$ cat config.mk
export PLATFORM = ihp-sg13g2
export DESIGN_NAME = cla_sat_accumulator
export DESIGN_NICKNAME = d
export VERILOG_FILES = /design/src/rtl/cla_pkg.sv /design/src/rtl/cla_8bit_ovf_uvf.sv /design/src/rtl/cla_sat_accumulator.sv
export SDC_FILE = /design/constraint.sdc
export NUM_CORES = 1
export LEC_CHECK = 0
export BUFFER_PORTS_ARGS = -buffer_cell sg13g2_buf_2
export CORE_UTILIZATION = 45
export DETAILED_ROUTE_END_ITERATION = 8
export PLACE_DENSITY = 0.66
export REMOVE_ABC_BUFFERS = 1
export SLEW_MARGIN = 20
export SYNTH_ARGS = -nofsm -noshare
export SYNTH_HDL_FRONTEND = slang
export SYNTH_SLANG_ARGS = --single-unit
$ cat constraint.sdc
create_clock -name clk -period 2.7 [get_ports clk]
set_input_delay 0.135 -clock clk [delete_from_list [all_inputs] [get_ports clk]]
set_output_delay 0.135 -clock clk [all_outputs]
set_load 0.05 [all_outputs]
$ cat src/rtl/cla_pkg.sv
// Shared definitions for the CLA block accumulator: data width, saturation limits, FSM states.
package cla_pkg;

    localparam int DATA_W = 8;

    localparam logic signed [DATA_W-1:0] SAT_MAX = 8'sd127;
    localparam logic signed [DATA_W-1:0] SAT_MIN = -8'sd128;

    typedef enum logic {
        S_ACC,
        S_OUT
    } acc_state_t;

endpackage

$ cat src/rtl/cla_8bit_ovf_uvf.sv
// 8-bit carry-lookahead adder with signed overflow (pos+pos->neg) and underflow (neg+neg->non-neg) flags.
module cla_8bit_ovf_uvf
    import cla_pkg::*;
(
    input  logic [DATA_W-1:0] a,
    input  logic [DATA_W-1:0] b,
    output logic [DATA_W-1:0] sum,
    output logic              ovf,
    output logic              uvf
);

    logic [DATA_W-1:0] g;
    logic [DATA_W-1:0] p;
    logic [DATA_W:0]   c;
    logic              term;

    assign g = a & b;
    assign p = a ^ b;

    // Each carry is expanded as an OR of generate terms gated by all intervening propagates.
    always_comb begin
        c    = '0;
        term = 1'b0;
        for (int unsigned i = 0; i < DATA_W; i++) begin
            for (int unsigned j = 0; j <= i; j++) begin
                term = g[j];
                for (int unsigned k = j + 1; k <= i; k++) begin
                    term = term & p[k];
                end
                c[i+1] = c[i+1] | term;
            end
        end
    end

    assign sum = p ^ c[DATA_W-1:0];
    assign ovf = ~a[DATA_W-1] & ~b[DATA_W-1] &  sum[DATA_W-1];
    assign uvf =  a[DATA_W-1] &  b[DATA_W-1] & ~sum[DATA_W-1];

endmodule

$ cat src/rtl/cla_sat_accumulator.sv
// Sums BLOCK_LEN signed samples through the CLA and presents the result on a valid/ready port.
// Define CLA_ACC_SAT_EN to clamp the accumulator on overflow/underflow instead of wrapping.
module cla_sat_accumulator
    import cla_pkg::*;
#(
    parameter int unsigned BLOCK_LEN = 4,
    parameter int unsigned CNT_W     = $clog2(BLOCK_LEN + 1)
) (
    input  logic              clk,
    input  logic              rst,
    input  logic              in_valid,
    output logic              in_ready,
    input  logic [DATA_W-1:0] in_data,
    output logic              out_valid,
    input  logic              out_ready,
    output logic [DATA_W-1:0] out_sum,
    output logic              out_ovf,
    output logic              out_uvf,
    output logic [CNT_W-1:0]  out_evt
);

    acc_state_t        state_q, state_d;
    logic [DATA_W-1:0] acc_q, acc_d;
    logic [CNT_W-1:0]  cnt_q, cnt_d;
    logic              ovf_st_q, ovf_st_d;
    logic              uvf_st_q, uvf_st_d;
    logic [CNT_W-1:0]  evt_q, evt_d;
    logic [DATA_W-1:0] res_sum_q, res_sum_d;
    logic              res_ovf_q, res_ovf_d;
    logic              res_uvf_q, res_uvf_d;
    logic [CNT_W-1:0]  res_evt_q, res_evt_d;

    logic [DATA_W-1:0] cla_sum;
    logic              cla_ovf;
    logic              cla_uvf;
    logic [DATA_W-1:0] next_acc;

    cla_8bit_ovf_uvf u_cla (
        .a   (acc_q),
        .b   (in_data),
        .sum (cla_sum),
        .ovf (cla_ovf),
        .uvf (cla_uvf)
    );

`ifdef CLA_ACC_SAT_EN
    assign next_acc = cla_ovf ? SAT_MAX : (cla_uvf ? SAT_MIN : cla_sum);
`else
    assign next_acc = cla_sum;
`endif

    assign in_ready  = (state_q == S_ACC);
    assign out_valid = (state_q == S_OUT);
    assign out_sum   = res_sum_q;
    assign out_ovf   = res_ovf_q;
    assign out_uvf   = res_uvf_q;
    assign out_evt   = res_evt_q;

    always_comb begin
        state_d   = state_q;
        acc_d     = acc_q;
        cnt_d     = cnt_q;
        ovf_st_d  = ovf_st_q;
        uvf_st_d  = uvf_st_q;
        evt_d     = evt_q;
        res_sum_d = res_sum_q;
        res_ovf_d = res_ovf_q;
        res_uvf_d = res_uvf_q;
        res_evt_d = res_evt_q;
        case (state_q)
            S_ACC: begin
                if (in_valid) begin
                    acc_d    = next_acc;
                    ovf_st_d = ovf_st_q | cla_ovf;
                    uvf_st_d = uvf_st_q | cla_uvf;
                    evt_d    = evt_q + CNT_W'(cla_ovf | cla_uvf);
                    cnt_d    = cnt_q + CNT_W'(1);
                    if (cnt_q == CNT_W'(BLOCK_LEN - 1)) begin
                        res_sum_d = next_acc;
                        res_ovf_d = ovf_st_d;
                        res_uvf_d = uvf_st_d;
                        res_evt_d = evt_d;
                        state_d   = S_OUT;
                    end
                end
            end
            S_OUT: begin
                if (out_ready) begin
                    acc_d    = '0;
                    cnt_d    = '0;
                    ovf_st_d = 1'b0;
                    uvf_st_d = 1'b0;
                    evt_d    = '0;
                    state_d  = S_ACC;
                end
            end
            default: state_d = S_ACC;
        endcase
    end

    always_ff @(posedge clk or posedge rst) begin
        if (rst) begin
            state_q   <= S_ACC;
            acc_q     <= '0;
            cnt_q     <= '0;
            ovf_st_q  <= 1'b0;
            uvf_st_q  <= 1'b0;
            evt_q     <= '0;
            res_sum_q <= '0;
            res_ovf_q <= 1'b0;
            res_uvf_q <= 1'b0;
            res_evt_q <= '0;
        end else begin
            state_q   <= state_d;
            acc_q     <= acc_d;
            cnt_q     <= cnt_d;
            ovf_st_q  <= ovf_st_d;
            uvf_st_q  <= uvf_st_d;
            evt_q     <= evt_d;
            res_sum_q <= res_sum_d;
            res_ovf_q <= res_ovf_d;
            res_uvf_q <= res_uvf_d;
            res_evt_q <= res_evt_d;
        end
    end

endmodule

* After elaboration in Yosys (flattened, before gate mapping)
Index checks and enable logic that the tools add are counted.
Cells by class: $add $sub $neg 2, equal/unequal tests 3, mux-type cells 17, bitwise logic cells 56, reductions and logical operators 2
Operator list (count):
- 1-bit AND | 25
- 1-bit bitwise OR | 24
- 8-bit two-way mux | 2
- 8-bit case mux with 2 select lines | 1
- 8-bit XOR | 2
- 3-bit case mux with 2 select lines | 2
- 3-bit two-way mux | 3
- 7-bit AND | 1
- 1-bit two-way mux | 6
- 1-bit case mux with 2 select lines | 3
- 2-bit inequality test, second input constant | 2
- 1-bit inverter | 4
- 3-bit by 1-bit adder with 3-bit output | 1
- 3-bit by 1-bit adder with 3-bit output, second input constant | 1
- 3-bit by 2-bit equality test with 1-bit output, second input constant | 1
- 3-bit AND reduction | 1
- 2-bit AND reduction | 1
Word-level totals: register bits 30, input port bits 12, output and inout bits 15

* Longest topological paths before layout
Gate-level depths: netlist (run 1).
word-level depth 20, mapped depth 8

* By module
Synthesis (run 1) repeated with hierarchy kept, for this count alone.
Unflattened totals: cell total of the unflattened synthesis 194, area, all modules 3200.5 um^2
Modules (own cells, without submodules):
- cla_sat_accumulator | times used 1, cells each 130, area an instance 2505.7 um^2, seq. area each 1469.7 um^2
- cla_8bit_ovf_uvf | times used 1, cells each 64, area an instance 694.8 um^2, seq. area each 0.0 um^2

* Least setup slack after synthesis (run 1)
Ideal clock, no wire load.
kind flip-flop to flip-flop, start point register acc_q[1], end point register evt_q[2], setup time 127 ps, arrival time 1280 ps, data required time 2573 ps, setup slack 1293 ps, cell stages (with the launch flop) 9, path buffers 0, period minus slack after synthesis 1407 ps, cells stage by stage dfrbpq_1 > a22oi_1 > a21o_1 > a22oi_1 > nor3_2 > o21ai_1 > mux2_2 > or4_1 > o21ai_1
On the way: cells in the longest elaborated chain, start to end 20, elaborated cells between the ends (all ways) 27
RTL lines:
- start, declared | RTL line cla_sat_accumulator.sv:23 | logic [DATA_W-1:0] acc_q, acc_d;
- start signal, assigned | RTL line cla_sat_accumulator.sv:104 | acc_q <= '0;
- start signal, assigned | RTL line cla_sat_accumulator.sv:115 | acc_q <= acc_d;
- 8-bit XOR | RTL line cla_8bit_ovf_uvf.sv:18 | assign p = a ^ b;
- 1-bit AND (3 in a row) | RTL line cla_8bit_ovf_uvf.sv:28 | term = term & p[k];
- 1-bit AND (3 in a row)
- 1-bit bitwise OR * (6 in a row) | RTL line cla_8bit_ovf_uvf.sv:30 | c[i+1] = c[i+1] | term;
- 8-bit XOR * | RTL line cla_8bit_ovf_uvf.sv:35 | assign sum = p ^ c[DATA_W-1:0];
- 1-bit inverter | RTL line cla_8bit_ovf_uvf.sv:37 | assign uvf = a[DATA_W-1] & b[DATA_W-1] & ~sum[DATA_W-1];
- 1-bit AND | RTL line cla_8bit_ovf_uvf.sv:37
- 1-bit bitwise OR * | RTL line cla_sat_accumulator.sv:76 | evt_d = evt_q + CNT_W'(cla_ovf | cla_uvf);
- 3-bit by 1-bit adder with 3-bit output * | RTL line cla_sat_accumulator.sv:76
- 3-bit two-way mux * | RTL line cla_sat_accumulator.sv:72 | if (in_valid) begin
- 3-bit case mux with 2 select lines * | RTL line cla_sat_accumulator.sv:70 | case (state_q)
- end signal, assigned | RTL line cla_sat_accumulator.sv:119 | evt_q <= evt_d;
- end, declared | RTL line cla_sat_accumulator.sv:27 | logic [CNT_W-1:0] evt_q, evt_d;
Mark *: on every way between the ends. The rest lies on a longest branch, timed or not. The select of a mux whose other input is x is not followed. A chain may end at the register's enable or synchronous reset.

* Final worst setup path (run 1)
start point register acc_q[1], end point register evt_q[0]
Same word-level chain as after synthesis.

==> flow_metrics.tcl, run 1 <==
set metrics [dict create \
    grt_pass1_wl_um 8430 \
    post_cts_resized 0 \
    fp-row-count 21 \
    drt_pass1_iterations 4 \
    nets 242 \
    p_leak_nw 206 \
    synthMuxAreaShare 0.0256 \
    cts_tree "built" \
    cp.arrival_ns 1.71 \
    first_global_vias 1441 \
    clockBufferDepth 2 \
    max_freq_mhz 614 \
    ys_ff_latch 30 \
    cts-buffers-inserted 9 \
    path_max_fanout 7 \
    vias 1448 \
    numPortBuffers 26 \
    p_switching_mw 0.624 \
    p_clk_frac 0.123 \
    finalWeightedCongestion 0.469 \
    mostFrequentLayoutCells "o21ai_1 (38), dfrbpq_1 (30), nand2_1 (26), buf_2 (26), inv_1 (12)" \
    insertion_delay_ns 0.21 \
    setup_violations 0 \
    fin_tns_setup_ns 0 \
    syn-instance-count 187 \
    wl_per_cell_um 22.7 \
    grt.total_usage 0.0556 \
    metal2_usage 0.151 \
    fanout_violations 0 \
    initial_core_util 0.465 \
    seqPwrFrac 0.526 \
    fin_crit_ns 1.63 \
    coreArea_sq_mm 0.00640 \
    synth_xor_area_frac 0.0781 \
    switching_share 0.336 \
    rsz0062_at_grt "false" \
    critPathLaunchType "flip-flop" \
    tap_cells 0 \
    crit_buf_inv 0 \
    antennaDiodeCount 0 \
    synth_warnings 1 \
    ant_nets 0 \
    drt_iter0_markers 125 \
    die-height_um 116 \
    synth_compound_area_frac 0.183 \
    grt_use_metal3 0.0804 \
    power.density_mw_per_mm2 547 \
    dieArea_sq_mm 0.0135 \
    p_comb_frac 0.350 \
    finalCritPeriodShare 0.603 \
    mostFrequentLayoutCell "o21ai_1" \
    use_metal4 0.000699 \
    relSlewSlack 0.822 \
    fin_hold_ws_ns 0.0950 \
    end_kind "flip-flop" \
    crit_required_ns 2.78 \
    clk_pin_slew_ns 0.04 \
    synth.avg_cell_area_sq_um 15.9 \
    htree_levels 3 \
    fillers 365 \
    worst_slew_pin_slew_ns 0.447 \
    post-dp-hpwl_um 4050 \
    max_stage_delay_ns 0.27 \
    final_util 0.531 \
    hold_path.class "in2reg" \
    finalHoldViolations 0 \
    slowest_stage "mux2_2" \
    drive_above_1_share 0.174 \
    cts_sinks 30 \
    routed_via_density 6.30 \
    top_usage_layer "Metal2" \
    outcome "finished, final reports clean" \
    die_width_um 116 \
    p_int_mw 1.23 \
    drv_slew 0 \
    maxCapViolations 0 \
    cts_setup_buffers 0 \
    num_io_pins 27 \
    synth_area_sq_mm 0.00298 \
    ys_seq_area_frac 0.494 \
    routed_wl_um 5220 \
    crit_path_cell_trace "a22oi_1 > a21o_1 > a22oi_1 > nor3_2 > o21ai_1 > mux2_2 > xor2_1 > o21ai_1" \
    ys_dominant_reg_cell "dfrbpq_1" \
    synthSimpleGateAreaFrac 0.189 \
    ctsHoldBuffers 0 \
    skew_ns 0.00436 \
    antenna_found_initial 0 \
    crit_family "compound AO/OA/AOI/OAI gates" \
    critPathKind "reg2reg" \
    synth_comb_area_leader "simple AND/OR/NAND/NOR gates" \
    grt_max_degree 9 \
    route.detailed.drc 0 \
    clockRootBuffer "buf_4" \
    yosysUniqueCellTypes 26 \
    area_growth_pct 14.1 \
    peakVddDrop_v 0.00447 \
    gr-total-overflow 0 \
]
==> per-stage QoR <==
step                total power [mW]  cells  worst slack (ns)  area (sq um)
floorplan                       1.45    182             0.828          2940
global placement                1.61    219              1.20          3260
detailed placement              1.64    219              1.10          3260
CTS                             1.87    230              1.08          3400
global route                    1.97    230             0.944          3400
finish                          1.86    230              1.07          3400
==> Yosys cell counts (2+ instances only) <==
library cell,n,area (sq um)
xnor2_1,11,160
dfrbpq_1,30,1470
buf_1,5,36.3
and2_1,2,18.1
inv_1,10,54.4
or3_1,2,25.4
a21oi_1,10,90.7
mux2_2,2,39.9
o21ai_1,38,345
nor2_1,9,65.3
a22oi_1,3,32.5
or2_1,3,27.2
nand4_1,2,21.8
mux2_1,2,36.3
xor2_1,5,72.6
a21o_1,6,76.2
nor3_1,4,36.3
nand2b_1,3,27.2
nand2_1,26,189
nand3b_1,2,25.4
nand3_1,7,63.5
==> worst register-to-register path: stages (launching register included) <==
cell	delay, ns
dfrbpq_1	0.25
a22oi_1	0.13
a21o_1	0.15
a22oi_1	0.13
nor3_2	0.08
o21ai_1	0.26
mux2_2	0.27
xor2_1	0.12
o21ai_1	0.10
==> routing by layer <==
metal | vias to the layer above | routed length, um
Metal5 | - | 0
Metal4 | 0 | 164
Metal3 | 41 | 2200
Metal2 | 656 | 2860
Metal1 | 751 | -
==> kinds of logic after synthesis <==
logic type | count (synthesis)
AOI/OAI and AO/OA | 57
muxes | 4
xor gates and xnor gates | 16
buffers and inverters | 15
DFF | 30
and+or+nand+nor | 65
==> power groups by stage <==
stage,registers (mW),logic (mW),clock network (mW)
global route,0.996,0.714,0.255
detailed placement,0.985,0.653,0
global placement,0.974,0.637,0
CTS,0.979,0.656,0.236
floorplan,1.09,0.359,0
finish,0.979,0.651,0.229
==> registers in the layout (all words and copies together) (netlist names) <==
name / count
cnt_q: 3
out_ovf: 1
out_evt: 3
ovf_st_q: 1
evt_q: 3
out_sum: 8
uvf_st_q: 1
acc_q: 8
out_uvf: 1
out_valid: 1
==> worst paths after layout <==
kind | from | to | slack (ns) | cells after the start
setup / recovery | acc_q[1] | evt_q[0] | 1.07 | 8
hold / removal | out_ready | uvf_st_q | 0.09 | 2
setup reg to reg | acc_q[1] | evt_q[0] | 1.07 | 8
hold reg to reg | out_sum[2] | out_sum[2] | 0.28 | 2
max in group asynchronous | rst | out_evt[0] | 1.92 | 4
min in group asynchronous | rst | out_sum[3] | 0.22 | 2
==> final cells by class <==
cell class	count	area, sq um	area share
multi-input cells	142	1420	0.417
repair buffers	37	316	0.0929
clock buffers	9	131	0.0385
flip-flops and latches	30	1470	0.433
inverters	10	54.4	0.0160
clock inverters	2	10.9	0.00321
Note: power is estimated with default switching activity, not from simulation.
==> run 2: changes to the inputs <==
- PLACE_DENSITY: 0.66 -> 0.69
- clock period: 2.7 -> 1.35 ns (I/O delays scaled with it)
==> flow_metrics.tcl, run 2 (synthesized netlist as in run 1, its figures left out) <==
set metrics [dict create \
    peakVddDrop_v 0.00952 \
    worst_slew_pin_slew_ns 0.236 \
    cp.depth 9 \
    route.detailed.drc 0 \
    path_max_fanout 4 \
    grt_pass1_wl_um 8400 \
    critPathKind "reg2reg" \
    rsz0062_at_grt "true" \
    fin_ws_ns -0.0145 \
    fin_area_sq_mm 0.00354 \
    placed_area_sq_mm 0.00335 \
    dp_slack_ns -0.0763 \
    max_freq_mhz 733 \
    grt.total_usage 0.0559 \
    clk_pin_slew_ns 0.04 \
    fillers 362 \
    area_growth_pct 19.1 \
    antennaDiodeCount 0 \
    routed_wl_um 5170 \
    gr-total-overflow 0 \
    endpoint "out_evt[0]" \
    mostFrequentLayoutCells "o21ai_1 (38), buf_2 (30), dfrbpq_1 (27)" \
    finalWeightedCongestion 0.486 \
    die_width_um 116 \
    cts_tree "built" \
    htree_levels 3 \
    r2r-end "out_evt[0]" \
    wl_per_cell_um 21.1 \
    die-height_um 116 \
    p_clk_frac 0.119 \
    insertion_delay_ns 0.22 \
    fin_crit_ns 1.36 \
    switching_share 0.331 \
    rr_worst_depth 9 \
    post-dp-hpwl_um 3990 \
    vias 1392 \
    fp-row-count 21 \
    p_leak_nw 196 \
    max_stage_delay_ns 0.19 \
    crit-reg2reg-launch "acc_q[1]" \
    clockBufferDepth 2 \
    critPathLaunchType "flip-flop" \
    fanout_violations 0 \
    crit_family "compound AO/OA/AOI/OAI gates" \
    drt_pass1_iterations 4 \
    hold_path.class "in2reg" \
    drive_above_1_share 0.212 \
    relSlewSlack 0.906 \
    cts_sinks 30 \
    first_global_vias 1475 \
    finalHoldViolations 0 \
    r2r_slack_ns -0.01 \
    num_io_pins 27 \
    dieArea_sq_mm 0.0135 \
    maxCapViolations 0 \
    p_comb_frac 0.376 \
    violations "negative setup slack" \
    grt_max_degree 9 \
    power.density_mw_per_mm2 1070 \
    crit_required_ns 1.44 \
    cts-buffers-inserted 9 \
    drv_slew 0 \
    final_util 0.554 \
    ant_nets 0 \
    numPortBuffers 26 \
    mostFrequentLayoutCell "o21ai_1" \
    routed_via_density 5.68 \
    p_switching_mw 1.26 \
    p_int_mw 2.54 \
    tap_cells 0 \
    clockRootBuffer "buf_4" \
    outcome "finished with violations" \
    finalCritPeriodShare 1.01 \
    end_kind "flip-flop" \
    drt_iter0_markers 71 \
    skew_ns 0.00249 \
    crit_buf_inv 1 \
    crit_path_cell_trace "o21ai_1 > a21o_1 > a22oi_1 > o21ai_1 > o21ai_1 > buf_2 > mux2_2 > xor2_1 > o21ai_1" \
    setup_violations 4 \
    seqPwrFrac 0.505 \
    startpoint "acc_q[1]" \
    coreArea_sq_mm 0.00640 \
    nets 257 \
    antenna_found_initial 0 \
    cp.arrival_ns 1.45 \
    path_common_cell "o21ai_1" \
    slowest_stage "dfrbpq_2" \
    initial_core_util 0.465 \
]
run 2: cell types whose count changed in the layout (fill, tap and decap cells not counted), sizes merged:
cell,before,now
buf,46,61
run 2: power groups by stage:
stage               registers, mW  clock network, mW  logic [mW]
finish                       1.92              0.451        1.43
global route                 1.96              0.503        1.57
CTS                          1.92              0.469        1.44
detailed placement           1.93                  0        1.40
global placement             1.92                  0        1.38
floorplan                    2.19                  0       0.718
run 2: repair_timing:
| item | CTS | global route |
|---|---|---|
| setup buffers | 7 | 1 |
| hold buffers | 0 | 0 |
| resized for setup | 2 | 5 |
| pin swaps | 4 | 13 |
| setup endpoints to repair | 10 | 14 |
run 2: final cells by class:
cell class / instances / area, sq um / area share
Clock inverter: 2 / 10.9 / 0.00307
Timing Repair Buffer: 52 / 439 / 0.124
Multi-Input combinational cell: 142 / 1430 / 0.405
Clock buffer: 9 / 131 / 0.0369
Inverter: 10 / 54.4 / 0.0154
Sequential cell: 30 / 1480 / 0.416
run 2: per-layer routing:
| metal | global-route usage | up-vias | wire length (um) |
|---|---|---|---|
| Metal5 | 0 | - | 0 |
| Metal4 | 0.00280 | 0 | 103 |
| Metal3 | 0.0895 | 17 | 2210 |
| Metal2 | 0.138 | 589 | 2850 |
| Metal1 | - | 786 | - |
run 2: per-stage QoR:
stage / hold slack [ns] / power, mW / TNS (ns) / instances
after global placement: 0.236 / 3.30 / -0.0995 / 231
after CTS: 0.0137 / 3.83 / -0.0359 / 249
after detailed placement: 0.249 / 3.32 / -0.435 / 231
after floorplan: 0.143 / 2.90 / -5.77 / 182
final: 0.0224 / 3.80 / -0.0475 / 245
after global routing: 0.00856 / 4.03 / -0.807 / 245
run 2: worst min-delay path by stage:
| stage | from | endpoint | slack, ns | depth (start not counted) |
|---|---|---|---|---|
| after floorplan | out_ready | uvf_st_q | 0.14 | 1 |
| after global placement | out_ready | uvf_st_q | 0.24 | 2 |
| after detailed placement | out_ready | uvf_st_q | 0.25 | 2 |
| after CTS | out_ready | uvf_st_q | 0.01 | 2 |
| after global routing | out_ready | uvf_st_q | 0.009 | 2 |
| final | out_ready | uvf_st_q | 0.02 | 2 |
